[src/rtl/board_clear_ctrl.sv]
// board_clear_ctrl: scans the Tetris board RAM bottom-to-top, removes full rows, compacts the rest down, zero-fills the top.
// Define BOARD_CLEAR_SCORE_EN to enable the per-run score table on score_pts; otherwise score_pts stays 0.
module board_clear_ctrl #(
  parameter int BOARD_W = 10,
  parameter int BOARD_H = 20,
  parameter int XW      = 4,
  parameter int YW      = 5
) (
  input  logic          CLOCK_50,
  input  logic          reset,
  input  logic          start,
  output logic          busy,
  output logic          done,
  output logic [YW-1:0] lines_cleared,
  output logic [3:0]    score_pts,
  output logic [XW-1:0] board_rx,
  output logic [YW-1:0] board_ry,
  input  logic          board_rdata,
  output logic          board_we,
  output logic [XW-1:0] board_wx,
  output logic [YW-1:0] board_wy,
  output logic          board_wdata
);

  typedef enum logic [2:0] {S_IDLE, S_READ, S_EVAL, S_COPY, S_FILL, S_DONE} state_e;

  localparam logic [XW-1:0] X_LAST     = XW'(BOARD_W - 1);
  localparam logic [XW-1:0] X_READ_END = XW'(BOARD_W);
  localparam logic [YW-1:0] Y_BOTTOM   = YW'(BOARD_H - 1);

  state_e             state_q, state_d;
  logic [YW-1:0]      r_q, r_d;
  logic [YW-1:0]      dst_q, dst_d;
  logic [YW-1:0]      cnt_q, cnt_d;
  logic [YW-1:0]      lines_q, lines_d;
  logic [XW-1:0]      x_q, x_d;
  logic [XW-1:0]      x_prev;
  logic [BOARD_W-1:0] rowbuf_q, rowbuf_d;
  logic [3:0]         score_q, score_d;
  logic               row_done;

`ifdef BOARD_CLEAR_SCORE_EN
  function automatic logic [3:0] score_of(input logic [YW-1:0] n);
    case (n)
      YW'(0):  return 4'd0;
      YW'(1):  return 4'd1;
      YW'(2):  return 4'd3;
      YW'(3):  return 4'd5;
      default: return 4'd8;
    endcase
  endfunction
`endif

  // NOTE: rowbuf is a handful of flops rather than a RAM, so it is reset along with the other registers.
  always_ff @(posedge CLOCK_50 or posedge reset) begin
    if (reset) begin
      state_q  <= S_IDLE;
      r_q      <= '0;
      dst_q    <= '0;
      cnt_q    <= '0;
      x_q      <= '0;
      rowbuf_q <= '0;
      lines_q  <= '0;
      score_q  <= '0;
    end else begin
      state_q  <= state_d;
      r_q      <= r_d;
      dst_q    <= dst_d;
      cnt_q    <= cnt_d;
      x_q      <= x_d;
      rowbuf_q <= rowbuf_d;
      lines_q  <= lines_d;
      score_q  <= score_d;
    end
  end

  always_comb begin
    // NOTE: every next-state value defaults to its register so no branch can infer a latch.
    state_d  = state_q;
    r_d      = r_q;
    dst_d    = dst_q;
    cnt_d    = cnt_q;
    x_d      = x_q;
    rowbuf_d = rowbuf_q;
    lines_d  = lines_q;
    score_d  = score_q;
    row_done = 1'b0;
    x_prev   = x_q - 1'b1;

    unique case (state_q)
      S_IDLE: begin
        if (start) begin
          r_d     = Y_BOTTOM;
          dst_d   = Y_BOTTOM;
          cnt_d   = '0;
          x_d     = '0;
          lines_d = '0;
          score_d = '0;
          state_d = S_READ;
        end
      end
      S_READ: begin
        // Read data lags the address by one cycle, so cycle x lands the cell addressed at x-1.
        if (x_q != '0) rowbuf_d[x_prev] = board_rdata;
        if (x_q == X_READ_END) begin
          x_d     = '0;
          state_d = S_EVAL;
        end else begin
          x_d = x_q + 1'b1;
        end
      end
      S_EVAL: begin
        if (&rowbuf_q) begin
          cnt_d    = cnt_q + 1'b1;
          row_done = 1'b1;
        end else if (dst_q == r_q) begin
          dst_d    = dst_q - 1'b1;
          row_done = 1'b1;
        end else begin
          state_d = S_COPY;
        end
      end
      S_COPY: begin
        if (x_q == X_LAST) begin
          x_d      = '0;
          dst_d    = dst_q - 1'b1;
          row_done = 1'b1;
        end else begin
          x_d = x_q + 1'b1;
        end
      end
      S_FILL: begin
        if (x_q == X_LAST) begin
          x_d = '0;
          if (dst_q == '0) state_d = S_DONE;
          else             dst_d   = dst_q - 1'b1;
        end else begin
          x_d = x_q + 1'b1;
        end
      end
      S_DONE:  state_d = S_IDLE;
      default: state_d = S_IDLE;
    endcase

    // Shared exit once a source row is finished: either step up a row or wrap up the scan.
    if (row_done) begin
      if (r_q == '0) begin
        if (cnt_d != '0) begin
          state_d = S_FILL;
          dst_d   = cnt_d - 1'b1;
        end else begin
          state_d = S_DONE;
        end
      end else begin
        r_d     = r_q - 1'b1;
        state_d = S_READ;
      end
    end

    // Results are loaded on entry so they are already valid during the done pulse.
    if (state_d == S_DONE && state_q != S_DONE) begin
      lines_d = cnt_d;
`ifdef BOARD_CLEAR_SCORE_EN
      score_d = score_of(cnt_d);
`endif
    end
  end

  always_comb begin
    busy        = (state_q != S_IDLE);
    done        = (state_q == S_DONE);
    board_rx    = '0;
    board_ry    = '0;
    board_we    = 1'b0;
    board_wx    = '0;
    board_wy    = '0;
    board_wdata = 1'b0;
    case (state_q)
      S_READ: begin
        if (x_q != X_READ_END) begin
          board_rx = x_q;
          board_ry = r_q;
        end
      end
      S_COPY: begin
        board_we    = 1'b1;
        board_wx    = x_q;
        board_wy    = dst_q;
        board_wdata = rowbuf_q[x_q];
      end
      S_FILL: begin
        board_we = 1'b1;
        board_wx = x_q;
        board_wy = dst_q;
      end
      default: ;
    endcase
  end

  assign lines_cleared = lines_q;
  assign score_pts     = score_q;

endmodule
[config.mk]
export PLATFORM = asap7
export DESIGN_NAME = board_clear_ctrl
export DESIGN_NICKNAME = d
export VERILOG_FILES = /design/src/rtl/board_clear_ctrl.sv
export SDC_FILE = /design/constraint.sdc
export NUM_CORES = 1
export LEC_CHECK = 0
export BUFFER_PORTS_ARGS = -buffer_cell BUFx4_ASAP7_75t_R
export CAP_MARGIN = 20
export CORE_UTILIZATION = 55
export CORNER = TC
export CTS_CLUSTER_DIAMETER = 8
export DETAILED_ROUTE_END_ITERATION = 10
export GPL_TIMING_DRIVEN = 1
export PLACE_DENSITY_LB_ADDON = 0.08
export SLEW_MARGIN = 20
export SYNTH_ARGS = -nofsm -noshare
export SYNTH_HDL_FRONTEND = slang
export SYNTH_SLANG_ARGS = --single-unit
[constraint.sdc]
# times in ps, capacitances in fF
create_clock -name CLOCK_50 -period 470 [get_ports CLOCK_50]
set_input_delay 94 -clock CLOCK_50 [delete_from_list [all_inputs] [get_ports CLOCK_50]]
set_output_delay 94 -clock CLOCK_50 [all_outputs]
set_load 5 [all_outputs]
[asap7_excerpts/config.mk]
# Some lines of asap7/config.mk
# The design's config.mk overrides what is set with ?=.
export DONT_USE_CELLS          = *x1p*_ASAP7* *xp*_ASAP7*
export DONT_USE_CELLS          += SDF* ICG*
export IO_PLACER_H             ?= M4
export IO_PLACER_V             ?= M5
export PLACE_DENSITY ?= 0.60
export MIN_ROUTING_LAYER       ?= M2
export MIN_CLK_ROUTING_LAYER   ?= M4
export MAX_ROUTING_LAYER       ?= M7
[asap7_excerpts/tech.lef]
# Some lines of asap7/lef/asap7_tech_1x_201209.lef
LAYER M1
  TYPE ROUTING ;
  DIRECTION VERTICAL ;
  PITCH 0.036 ;
  WIDTH 0.018 ;
END M1
LAYER M2
  TYPE ROUTING ;
  DIRECTION HORIZONTAL ;
  WIDTH 0.018 ;
  PITCH 0.045 0.036 ;
END M2
LAYER M3
  TYPE ROUTING ;
  DIRECTION VERTICAL ;
  PITCH 0.036 ;
  WIDTH 0.018 ;
END M3
LAYER M4
  TYPE ROUTING ;
  DIRECTION HORIZONTAL ;
  PITCH 0.048 ;
  WIDTH 0.024 ;
END M4
LAYER M5
  TYPE ROUTING ;
  DIRECTION VERTICAL ;
  PITCH 0.048 ;
  WIDTH 0.024 ;
END M5
LAYER M6
  TYPE ROUTING ;
  DIRECTION HORIZONTAL ;
  PITCH 0.064 ;
  WIDTH 0.032 ;
END M6
LAYER M7
  TYPE ROUTING ;
  DIRECTION VERTICAL ;
  PITCH 0.064 ;
  WIDTH 0.032 ;
  TYPE ROUTING ;
  DIRECTION VERTICAL ;
END M7
# Some lines of asap7/lef/asap7sc7p5t_28_R_1x_220121a.lef
SITE asap7sc7p5t
  CLASS CORE ;
  SIZE 0.054 BY 0.270 ;
END asap7sc7p5t
[asap7_excerpts/setRC.tcl]
# Some lines of asap7/setRC.tcl
# Resistance in kohm and capacitance in fF, per um of wire. Final timing uses extracted values instead.
set_layer_rc -layer M2 -resistance 4.62311E-02 -capacitance 1.84542E-01
set_layer_rc -layer M3 -resistance 3.63251E-02 -capacitance 1.53955E-01
set_layer_rc -layer M4 -resistance 2.03083E-02 -capacitance 1.89434E-01
set_layer_rc -layer M5 -resistance 1.93005E-02 -capacitance 1.71593E-01
set_layer_rc -layer M6 -resistance 1.18619E-02 -capacitance 1.76146E-01
set_layer_rc -layer M7 -resistance 1.25311E-02 -capacitance 1.47030E-01
set_wire_rc -signal -resistance 3.23151E-02 -capacitance 1.73323E-01
set_wire_rc -clock -resistance 5.13971E-02 -capacitance 1.44549E-01
[asap7_excerpts/cells.lib]
/* An excerpt, not the whole library; the values are those that the flow read. It holds, for a
   selection of cell families, the type with the most total area after synthesis (run 1). It also
   covers part of the worst setup path after synthesis (run 1). Some of that path's arcs have their
   delay table, with only the index points near the path's slews and loads. Where several tables fit
   an arc's edges, the slowest sets its delay; tables that set no delay on this path are left out.
   Further tables are examples, with their first few index points only. All files have the units and
   conditions of the first. Everything else is left out. */
/* asap7/lib/NLDM/asap7sc7p5t_AO_RVT_TT_nldm_211120.lib.gz */
library (asap7sc7p5t_AO_RVT_TT_nldm_211120) {
  delay_model : table_lookup;
  capacitive_load_unit (1,ff);
  leakage_power_unit : "1pW";
  time_unit : "1ps";
  voltage_unit : "1V";
  nom_temperature : 25;
  nom_voltage : 0.7;
  operating_conditions (PVT_0P7V_25C) {
    process : 1;
    temperature : 25;
    voltage : 0.7;
  }
  lu_table_template (delay_template_7x7_x1) {
    variable_1 : input_net_transition;
    variable_2 : total_output_net_capacitance;
  }
  cell (AO21x1_ASAP7_75t_R) {
    area : 0.08748;
    leakage_power () {
      value : 121.333;
    }
    pin (Y) {
      direction : output;
      function : "(A1 * A2) + (B)";
      timing () {
        related_pin : "B";
        timing_sense : positive_unate;
        timing_type : combinational;
        when : "(!A1 * A2)";
        cell_fall (delay_template_7x7_x1) {
          index_1 ("5, 10, 20");
          index_2 ("0.72, 1.44");
          values ( \
            "20.81, 23.8612", \
            "22.0584, 25.1099", \
            "24.6174, 27.6486" \
          );
        }
      }
    }
    pin (A1) {
      direction : input;
      capacitance : 0.556025;
      rise_capacitance : 0.556025;
      fall_capacitance : 0.547479;
    }
    pin (A2) {
      direction : input;
      capacitance : 0.57002;
      rise_capacitance : 0.57002;
      fall_capacitance : 0.56961;
    }
    pin (B) {
      direction : input;
      capacitance : 0.570737;
      rise_capacitance : 0.56451;
      fall_capacitance : 0.570737;
    }
  }
}
/* asap7/lib/NLDM/asap7sc7p5t_INVBUF_RVT_TT_nldm_220122.lib.gz */
library (asap7sc7p5t_INVBUF_RVT_TT_nldm_211120) {
  lu_table_template (delay_template_7x7_x1) {
    variable_1 : input_net_transition;
    variable_2 : total_output_net_capacitance;
  }
  cell (BUFx2_ASAP7_75t_R) {
    area : 0.0729;
    pin (Y) {
      direction : output;
      function : "A";
      timing () {
        related_pin : "A";
        timing_sense : positive_unate;
        timing_type : combinational;
        cell_rise (delay_template_7x7_x1) {
          index_1 ("10, 20, 40");
          index_2 ("2.88, 5.76, 11.52, 23.04");
          values ( \
            "22.2233, 28.3809, 39.8884, 62.7182", \
            "25.515, 31.5351, 43.0399, 65.9169", \
            "31.04, 37.1229, 48.6769, 71.4952" \
          );
        }
      }
    }
    pin (A) {
      direction : input;
      capacitance : 0.534279;
      rise_capacitance : 0.534279;
      fall_capacitance : 0.53423;
    }
  }
  cell (INVx1_ASAP7_75t_R) {
    area : 0.04374;
    pin (Y) {
      direction : output;
      function : "!A";
      timing () {
        related_pin : "A";
        timing_sense : negative_unate;
        timing_type : combinational;
        cell_fall (delay_template_7x7_x1) {
          index_1 ("20, 40");
          index_2 ("2.88, 5.76");
          values ( \
            "18.4017, 27.697", \
            "24.5832, 35.049" \
          );
        }
      }
    }
    pin (A) {
      direction : input;
      capacitance : 0.619928;
      rise_capacitance : 0.619928;
      fall_capacitance : 0.619647;
    }
  }
}
/* asap7/lib/NLDM/asap7sc7p5t_OA_RVT_TT_nldm_211120.lib.gz */
library (asap7sc7p5t_OA_RVT_TT_nldm_211120) {
  lu_table_template (delay_template_7x7_x1) {
    variable_1 : input_net_transition;
    variable_2 : total_output_net_capacitance;
  }
  cell (OA222x2_ASAP7_75t_R) {
    area : 0.17496;
    pin (Y) {
      direction : output;
      function : "(A1 * B1 * C1) + (A1 * B1 * C2) + (A1 * B2 * C1) + (A1 * B2 * C2) + (A2 * B1 * C1) + (A2 * B1 * C2) + (A2 * B2 * C1) + (A2 * B2 * C2)";
      timing () {
        related_pin : "C1";
        timing_sense : positive_unate;
        timing_type : combinational;
        when : "(A1 * A2 * !B1 * B2 * !C2)";
        cell_fall (delay_template_7x7_x1) {
          index_1 ("5, 10, 20");
          index_2 ("1.44, 2.88, 5.76");
          values ( \
            "31.565, 35.5003, 41.7975", \
            "33.0382, 36.9741, 43.2709", \
            "36.1426, 40.0739, 46.3673" \
          );
        }
      }
    }
    pin (A1) {
      direction : input;
      capacitance : 0.589071;
      rise_capacitance : 0.588953;
      fall_capacitance : 0.589071;
    }
    pin (A2) {
      direction : input;
      capacitance : 0.54543;
      rise_capacitance : 0.538624;
      fall_capacitance : 0.54543;
    }
    pin (B1) {
      direction : input;
      capacitance : 0.544597;
      rise_capacitance : 0.544597;
      fall_capacitance : 0.538149;
    }
    pin (B2) {
      direction : input;
      capacitance : 0.498912;
      rise_capacitance : 0.497985;
      fall_capacitance : 0.498912;
    }
    pin (C1) {
      direction : input;
      capacitance : 0.548482;
      rise_capacitance : 0.548482;
      fall_capacitance : 0.541228;
    }
    pin (C2) {
      direction : input;
      capacitance : 0.515187;
      rise_capacitance : 0.515187;
      fall_capacitance : 0.514814;
    }
  }
}
/* asap7/lib/NLDM/asap7sc7p5t_SEQ_RVT_TT_nldm_220123.lib */
library (asap7sc7p5t_SEQ_RVT_TT_nldm_220123) {
  lu_table_template (delay_template_7x7) {
    variable_1 : input_net_transition;
    variable_2 : total_output_net_capacitance;
  }
  power_lut_template (passive_power_template_7x1) {
    variable_1 : input_transition_time;
  }
  cell (DFFASRHQNx1_ASAP7_75t_R) {
    area : 0.37908;
    leakage_power () {
      value : 288.555;
    }
    pin (QN) {
      direction : output;
      function : "IQN";
      timing () {
        related_pin : "CLK";
        timing_sense : non_unate;
        timing_type : rising_edge;
        cell_rise (delay_template_7x7) {
          index_1 ("5, 10");
          index_2 ("0.72, 1.44");
          values ( \
            "51.286, 56.4726", \
            "53.0107, 58.1956" \
          );
        }
      }
    }
    pin (CLK) {
      direction : input;
      capacitance : 0.462899;
      rise_capacitance : 0.462899;
      fall_capacitance : 0.461096;
      internal_power () {
        when : "(!D * !RESETN * !SETN * !QN)";
        rise_power (passive_power_template_7x1) {
          index_1 ("5, 10");
          values ( \
            "0.267014, 0.264108" \
          );
        }
      }
    }
    pin (D) {
      direction : input;
      capacitance : 0.561679;
      rise_capacitance : 0.561679;
      fall_capacitance : 0.558755;
    }
    pin (RESETN) {
      direction : input;
      capacitance : 0.73979;
      rise_capacitance : 0.73979;
      fall_capacitance : 0.737324;
    }
    pin (SETN) {
      direction : input;
      capacitance : 1.07945;
      rise_capacitance : 1.07724;
      fall_capacitance : 1.07945;
    }
    ff (IQN,IQNN) {
      clear : "!SETN";
      clocked_on : "CLK";
      next_state : "!D";
      preset : "!RESETN";
    }
  }
}
/* asap7/lib/NLDM/asap7sc7p5t_SIMPLE_RVT_TT_nldm_211120.lib.gz */
library (asap7sc7p5t_SIMPLE_RVT_TT_nldm_211120) {
  lu_table_template (delay_template_7x7_x1) {
    variable_1 : input_net_transition;
    variable_2 : total_output_net_capacitance;
  }
  cell (AND3x1_ASAP7_75t_R) {
    area : 0.08748;
    leakage_power () {
      value : 100.76;
    }
    pin (Y) {
      direction : output;
      function : "(A * B * C)";
    }
    pin (A) {
      direction : input;
      capacitance : 0.589755;
      rise_capacitance : 0.589102;
      fall_capacitance : 0.589755;
    }
    pin (B) {
      direction : input;
      capacitance : 0.553015;
      rise_capacitance : 0.553015;
      fall_capacitance : 0.541101;
    }
    pin (C) {
      direction : input;
      capacitance : 0.55229;
      rise_capacitance : 0.55229;
      fall_capacitance : 0.539277;
    }
  }
  cell (NOR2x1_ASAP7_75t_R) {
    area : 0.08748;
    pin (Y) {
      direction : output;
      function : "(!A * !B)";
      timing () {
        related_pin : "B";
        timing_sense : negative_unate;
        timing_type : combinational;
        cell_rise (delay_template_7x7_x1) {
          index_1 ("5, 10, 20");
          index_2 ("2.88, 5.76");
          values ( \
            "16.8677, 28.0452", \
            "18.3724, 29.6078", \
            "21.623, 32.8967" \
          );
        }
      }
    }
    pin (A) {
      direction : input;
      capacitance : 1.00136;
      rise_capacitance : 0.963743;
      fall_capacitance : 1.00136;
    }
    pin (B) {
      direction : input;
      capacitance : 1.01718;
      rise_capacitance : 1.01718;
      fall_capacitance : 1.01471;
    }
  }
}
### Cells and area after synthesis (run 1), for the excerpt's cell types

Instances and area
* DFFASRHQNx1: count 37, total area 14.026 um^2
* AND3x1: count 27, total area 2.362 um^2
* AO21x1: count 25, total area 2.187 um^2
* INVx1: count 33, total area 1.443 um^2
* NOR2x1: count 16, total area 1.400 um^2
* BUFx2: count 19, total area 1.385 um^2
* OA222x2: count 2, total area 0.350 um^2
* types not in the excerpt (34): count 176, total area 18.604 um^2
* all cells: count 335, total area 41.757 um^2

### Cell delays on the worst setup path before layout (run 1)

No wires, ideal clock.

* path type: flip-flop to output port
* clock arrival at the launching flip-flop: 0.0 ps

Arc by arc
* DFFASRHQNx1: timing arc CLK->QN, transitions rise->rise, slew at the input 0.0 ps, load capacitance 1.08 fF, cell delay 52.1 ps, output arrival 52.1 ps
* BUFx2: timing arc A->Y, transitions rise->rise, slew at the input 22.7 ps, load capacitance 6.62 fF, cell delay 34.0 ps, output arrival 86.1 ps
* INVx1: timing arc A->Y, transitions rise->fall, slew at the input 32.7 ps, load capacitance 4.87 fF, cell delay 29.3 ps, output arrival 115.4 ps
* OR3x1: timing arc B->Y, transitions fall->fall, slew at the input 38.0 ps, load capacitance 0.39 fF, cell delay 33.3 ps, output arrival 148.7 ps
* OA211x2: timing arc B->Y, transitions fall->fall, slew at the input 10.3 ps, load capacitance 0.57 fF, cell delay 34.5 ps, output arrival 183.2 ps
* OA21x2: timing arc B->Y, transitions fall->fall, slew at the input 12.6 ps, load capacitance 0.57 fF, cell delay 17.8 ps, output arrival 201.0 ps
* AO21x1: timing arc B->Y, transitions fall->fall, slew at the input 8.8 ps, load capacitance 0.54 fF, cell delay 21.0 ps, output arrival 222.0 ps
* OA222x2: timing arc C1->Y, transitions fall->fall, slew at the input 9.0 ps, load capacitance 1.01 fF, cell delay 31.6 ps, output arrival 253.6 ps
* NOR2x1: timing arc B->Y, transitions fall->rise, slew at the input 12.2 ps, load capacitance 5.00 fF, cell delay 27.4 ps, output arrival 280.9 ps

* arrival time: 280.9 ps
* required time: 376.0 ps
* slack: 95.1 ps

==> flow_summary.json, run 1 <==
{
  "io_buffers": 30,
  "setup_violations": 0,
  "syn_inst": 335,
  "synth-compound-area-share": 0.227,
  "cts_tree": "built",
  "period_share": 0.958,
  "cp.arrival_ps": 356,
  "root_buffer": "BUFx2",
  "route.detailed.drc": 0,
  "placedCellCount": 444,
  "synth-simple-area-share": 0.308,
  "stdcell_count": 452,
  "fmax_mhz": 2220,
  "start_kind": "flip-flop",
  "place_congestion": 0.573,
  "grt_max_degree": 38,
  "cts_resized": 0,
  "die_area_um2": 115,
  "setup_tns_ps": 0,
  "wirelength_um": 835,
  "path_clk_slew_ps": 37,
  "cts_setup_buffers": 0,
  "synth_xor_area_frac": 0.0349,
  "synth_fa_ha_area_frac": 0,
  "cp.required_ps": 376,
  "antenna_left": 0,
  "seq_area_frac_synth": 0.336,
  "p_leak_nw": 38.5,
  "cts_buffer_depth": 2,
  "antennaDiodeCount": 0,
  "yosysWarnings": 1,
  "slew_violations": 0,
  "synth_comb_area_leader": "simple AND/OR/NAND/NOR gates",
  "vias": 3187,
  "nNetsFinal": 393,
  "powerDensity_nw_per_um2": 11300,
  "grt_pass1_wl_um": 1340,
  "numClockSinks": 37,
  "ys_ff_latch": 37,
  "critPathKind": "reg -> out",
  "grt_pass1_vias": 2855,
  "avgRoutedWirePerCell_um": 1.85,
  "r2r_end": "lines_cleared[1]$_DFFE_PP0P_",
  "cts_inserted_buffers": 5,
  "critPathMaxFanout": 8,
  "io-pin-count": 35,
  "h-tree-depth": 2,
  "die_x_um": 10.7,
  "finalHoldViolations": 0,
  "status": "finished, final reports clean",
  "syn-cell-area_um2": 41.8,
  "finClkSkew_ps": 4.94,
  "worstSetupStartpoint": "x_q[0]$_DFFE_PP0P_",
  "clock_latency_ps": 54,
  "placeableCoreArea_um2": 72.3,
  "syn_area_per_cell_um2": 0.125,
  "finalCriticalPeriod_ps": 450,
  "syn_to_final_growth_pct": 13.4,
  "cap_violations": 0,
  "routed_via_density": 7.05,
  "first_iter_violations": 41,
  "dp_hpwl_um": 643,
  "hold_buffers": 0,
  "vdd_drop_max_mv": 2.89,
  "die_h_um": 10.7,
  "r2r_start": "state_q[0]$_DFF_PP0_",
  "tightest_slew_ps": 123,
  "synth_cell_type_count": 41,
  "gr-total-overflow": 0,
  "max_slew_margin": 0.616,
  "fillers": 457,
  "crit_path_end": "board_wdata",
  "reg2reg_slack_ps": 63,
  "rr_worst_depth": 7,
  "drive_gt1_frac": 0.310,
  "track_usage": 0.0918,
  "first_pass_iters": 4,
  "final_cell_mix": "DFFASRHQNx1, TIEHIx1, INVx1",
  "start_util": 0.577,
  "hold_class": "in -> reg",
  "rsz0062_at_grt": "no",
  "end_kind": "output pin",
  "rows": 31
}
==> worst max-delay path, cell delays in order (launching register included) <==
cell and delay (ps):
DFFASRHQNx1 87, INVx1 42, NAND2x1 37, OA222x2 39
AO21x1 19, OA222x2 35, NOR2x1 10, BUFx4 32
==> layer usage <==
layer,vias up,track usage,wire (um)
M6,0,0,0
M7,-,0,0
M4,20,0.0267,94
M1,1219,-,-
M2,1751,0.215,318
M5,0,0.0206,17
M3,197,0.185,405
==> layout make-up <==
| class | count | area (um^2) | area share |
|---|---|---|---|
| Inverter | 35 | 1.57 | 0.0333 |
| Tap cell | 62 | 1.81 | 0.0382 |
| Sequential cell | 37 | 14.0 | 0.296 |
| Clock inverter | 1 | 0.117 | 0.00246 |
| Clock buffer | 7 | 0.714 | 0.0151 |
| Tie cell | 41 | 1.79 | 0.0379 |
| Multi-Input combinational cell | 234 | 23.8 | 0.503 |
| Timing Repair Buffer | 35 | 3.50 | 0.0739 |
==> power breakdown <==
part	switching, mW	internal [mW]
logic	0.173	0.153
clock network	0.0333	0.0266
registers	0.0378	0.110
total	0.244	0.290
==> how the worst min path moves through the flow <==
stage / slack, ps / endpoint / start / cells past startpoint
after detailed placement: 75 / r_q[1]$_DFF_PP0_ / r_q[1]$_DFF_PP0_ / 1
after global routing: 68 / rowbuf_q[6]$_DFFE_PP0P_ / board_rdata / 2
final: 71 / rowbuf_q[6]$_DFFE_PP0P_ / board_rdata / 2
after global placement: 73 / r_q[1]$_DFF_PP0_ / r_q[1]$_DFF_PP0_ / 1
after floorplan: 69 / r_q[1]$_DFF_PP0_ / r_q[1]$_DFF_PP0_ / 1
after CTS: 70 / rowbuf_q[6]$_DFFE_PP0P_ / board_rdata / 2
==> state kept, by name, summed over array words and instances, names as in the netlist <==
name           flops
rowbuf_q          10
lines_cleared      5
x_q                4
cnt_q              5
dst_q              5
state_q            3
r_q                5
==> kinds of logic after synthesis <==
logic type	Yosys count
and+or+nand+nor	140
other	2
buffers and inverters	62
DFF	37
AOI/OAI and AO/OA	85
xor gates and xnor gates	9
==> cell usage after synthesis <==
cell type | instances | area share
OA221x2 | 1 | 0.0056
OA222x2 | 2 | 0.0084
DFFASRHQNx1 | 37 | 0.34
AO21x2 | 3 | 0.0073
AND4x1 | 5 | 0.012
AOI22x1 | 1 | 0.0035
TIELOx1 | 1 | 0.0010
BUFx2 | 19 | 0.033
BUFx6f | 3 | 0.010
TIEHIx1 | 1 | 0.0010
AOI21x1 | 2 | 0.0056
NOR3x1 | 2 | 0.0077
XNOR2x2 | 8 | 0.031
OAI22x1 | 1 | 0.0035
AO21x1 | 25 | 0.052
OR2x2 | 5 | 0.010
INVx2 | 1 | 0.0014
OR4x1 | 6 | 0.015
NAND2x2 | 2 | 0.0070
AND4x2 | 1 | 0.0028
INVx1 | 33 | 0.035
XNOR2x1 | 1 | 0.0042
AO32x1 | 3 | 0.0084
NAND2x1 | 24 | 0.050
AND3x1 | 27 | 0.057
OR3x2 | 1 | 0.0024
OAI21x1 | 13 | 0.036
AOI211x1 | 1 | 0.0042
OR3x1 | 22 | 0.046
INVx3 | 1 | 0.0017
BUFx3 | 5 | 0.010
AND5x1 | 3 | 0.0084
NOR2x1 | 16 | 0.034
OA211x2 | 8 | 0.022
AO221x1 | 1 | 0.0035
AO22x1 | 3 | 0.0094
OA22x2 | 2 | 0.0070
AO222x2 | 2 | 0.0084
AND2x2 | 24 | 0.050
OA21x2 | 17 | 0.042
OR5x1 | 2 | 0.0056
==> metrics by stage <==
stage               power [mW]   util  setup WS [ps]  hold WS, ps  area, um^2
floorplan                0.430      -           95.1         68.7        43.5
global placement         0.474  0.643           77.3         73.3        46.5
detailed placement       0.476  0.643           73.0         75.1        46.5
CTS                      0.534  0.655           20.6         69.8        47.3
global route             0.552  0.655           5.97         67.9        47.3
finish                   0.535  0.655           19.7         70.6        47.3
(Power assumes the default switching activity.)
==> inputs of run 2 (changes only) <==
==> constraint.sdc (replaced) <==
# times in ps, capacitances in fF
create_clock -name CLOCK_50 -period 470 [get_ports CLOCK_50]
set_input_delay 23.5 -clock CLOCK_50 [delete_from_list [all_inputs] [get_ports CLOCK_50]]
set_output_delay 23.5 -clock CLOCK_50 [all_outputs]
set_load 5 [all_outputs]
==> run 2 against run 1 <==
Effect of this change:
- non-clock buffer count stayed put
- hold slack worse by 62 ps
- clock power is 19% lower
- via count is 0.72% higher
- critical path type unchanged
==> flow_summary.json, run 2 (synthesis results as in run 1) <==
{
  "dp_hpwl_um": 642,
  "fmax_mhz": 2390,
  "gr-total-overflow": 0,
  "cts_setup_buffers": 0,
  "start_util": 0.577,
  "rows": 31,
  "cp.arrival_ps": 395,
  "p_leak_nw": 38.0,
  "cts_buffer_depth": 2,
  "grt_pass1_wl_um": 1360,
  "wirelength_um": 848,
  "top_register": "rowbuf_q",
  "r2r_end": "lines_cleared[1]$_DFFE_PP0P_",
  "rsz0062_at_grt": "no",
  "routed_via_density": 7.10,
  "avgRoutedWirePerCell_um": 1.88,
  "route.detailed.drc": 0,
  "cts_inserted_buffers": 5,
  "finalCriticalPeriod_ps": 419,
  "grt_pass1_vias": 2873,
  "final_cell_mix": "DFFASRHQNx1, TIEHIx1, INVx1",
  "grt_max_degree": 38,
  "path_clk_slew_ps": 38,
  "vdd_drop_max_mv": 2.77,
  "tightest_slew_ps": 123,
  "first_iter_violations": 80,
  "hold_buffers": 0,
  "cts_resized": 0,
  "worst-path-buf-inv": 2,
  "root_buffer": "BUFx2",
  "slew_violations": 0,
  "track_usage": 0.0925,
  "cp_top_family": "compound AO/OA/AOI/OAI gates",
  "place_congestion": 0.568,
  "finClkSkew_ps": 6.31,
  "placedCellCount": 443,
  "numClockSinks": 37,
  "nNetsFinal": 393,
  "antennaDiodeCount": 0,
  "clock_latency_ps": 55,
  "r2r_start": "state_q[0]$_DFF_PP0_",
  "cts_tree": "built",
  "die_area_um2": 115,
  "cap_violations": 0,
  "reg2reg_slack_ps": 57,
  "slowest_delay_ps": 101,
  "io_buffers": 30,
  "rr_worst_depth": 7,
  "stdcell_count": 452,
  "syn_to_final_growth_pct": 12.8,
  "finalHoldViolations": 0,
  "placeableCoreArea_um2": 72.3,
  "antenna_left": 0,
  "max_slew_margin": 0.615,
  "die_h_um": 10.7,
  "setup_tns_ps": 0,
  "start_kind": "flip-flop",
  "drive_gt1_frac": 0.310,
  "period_share": 0.891,
  "crit_chain": "INVx1 -> OR3x1 -> OA211x2 -> OA21x2 -> AO21x1 -> OA222x2 -> NOR2x1 -> BUFx4",
  "cp.required_ps": 447,
  "hold_class": "in -> async",
  "vias": 3210,
  "die_x_um": 10.7,
  "powerDensity_nw_per_um2": 11100,
  "critPathKind": "reg -> out",
  "io-pin-count": 35,
  "end_kind": "output pin",
  "first_pass_iters": 4,
  "crit_slowest_cell": "DFFASRHQNx1",
  "status": "finished, final reports clean",
  "largest_reg_flops": 10,
  "h-tree-depth": 2,
  "critPathMaxFanout": 11,
  "setup_violations": 0
}
==> run 2: area by class of cell <==
type	instances	area [um^2]
repair buffers	35	3.48
inverters	35	1.57
multi-input cells	234	23.8
fillers	420	25.2
flip-flops and latches	37	14.0
well taps	62	1.81
tie cells	41	1.79
clock buffers	7	0.510
clock inverters	1	0.0875
==> run 2: worst min-delay path: stages <==
cell and delay, ps:
BUFx4 22, INVx1 7, BUFx3 51
==> run 2: how the worst max path moves through the flow <==
stage / end / from / slack [ps] / cells past startpoint
4_1_cts: board_wdata / x_q[1]$_DFFE_PP0P_ / 54 / 8
6_report: board_wdata / x_q[1]$_DFFE_PP0P_ / 51 / 8
2_1_floorplan: lines_cleared[1]$_DFFE_PP0P_ / rowbuf_q[2]$_DFFE_PP0P_ / 125 / 8
3_3_place_gp: lines_cleared[1]$_DFFE_PP0P_ / state_q[0]$_DFF_PP0_ / 78 / 7
3_5_place_dp: lines_cleared[3]$_DFFE_PP0P_ / state_q[0]$_DFF_PP0_ / 69 / 7
5_1_grt: board_wdata / x_q[1]$_DFFE_PP0P_ / 40 / 8
==> run 2: routing by layer <==
layer	vias up	GRT usage	wire length, um
M7	-	0	0
M6	0	0	0
M5	0	0.0221	21
M4	29	0.0242	101
M3	214	0.183	404
M2	1747	0.221	321
M1	1220	-	-
==> run 2: power breakdown <==
group | switching [mW] | internal (mW)
clock | 0.0325 | 0.0160
combinational | 0.172 | 0.152
sequential | 0.0392 | 0.110
total | 0.243 | 0.278
==> run 2: through the flow <==
step            util  hold WS [ps]  setup WS [ps]  cell area (um^2)  power, mW
2_1_floorplan      -          51.4            125              43.5      0.430
3_3_place_gp   0.642          67.6           78.5              46.4      0.471
3_5_place_dp   0.642          67.5           68.9              46.4      0.473
4_1_cts        0.650         0.589           54.0              47.0      0.521
5_1_grt        0.651          9.80           39.7              47.1      0.540
6_report       0.651          8.50           51.4              47.1      0.522
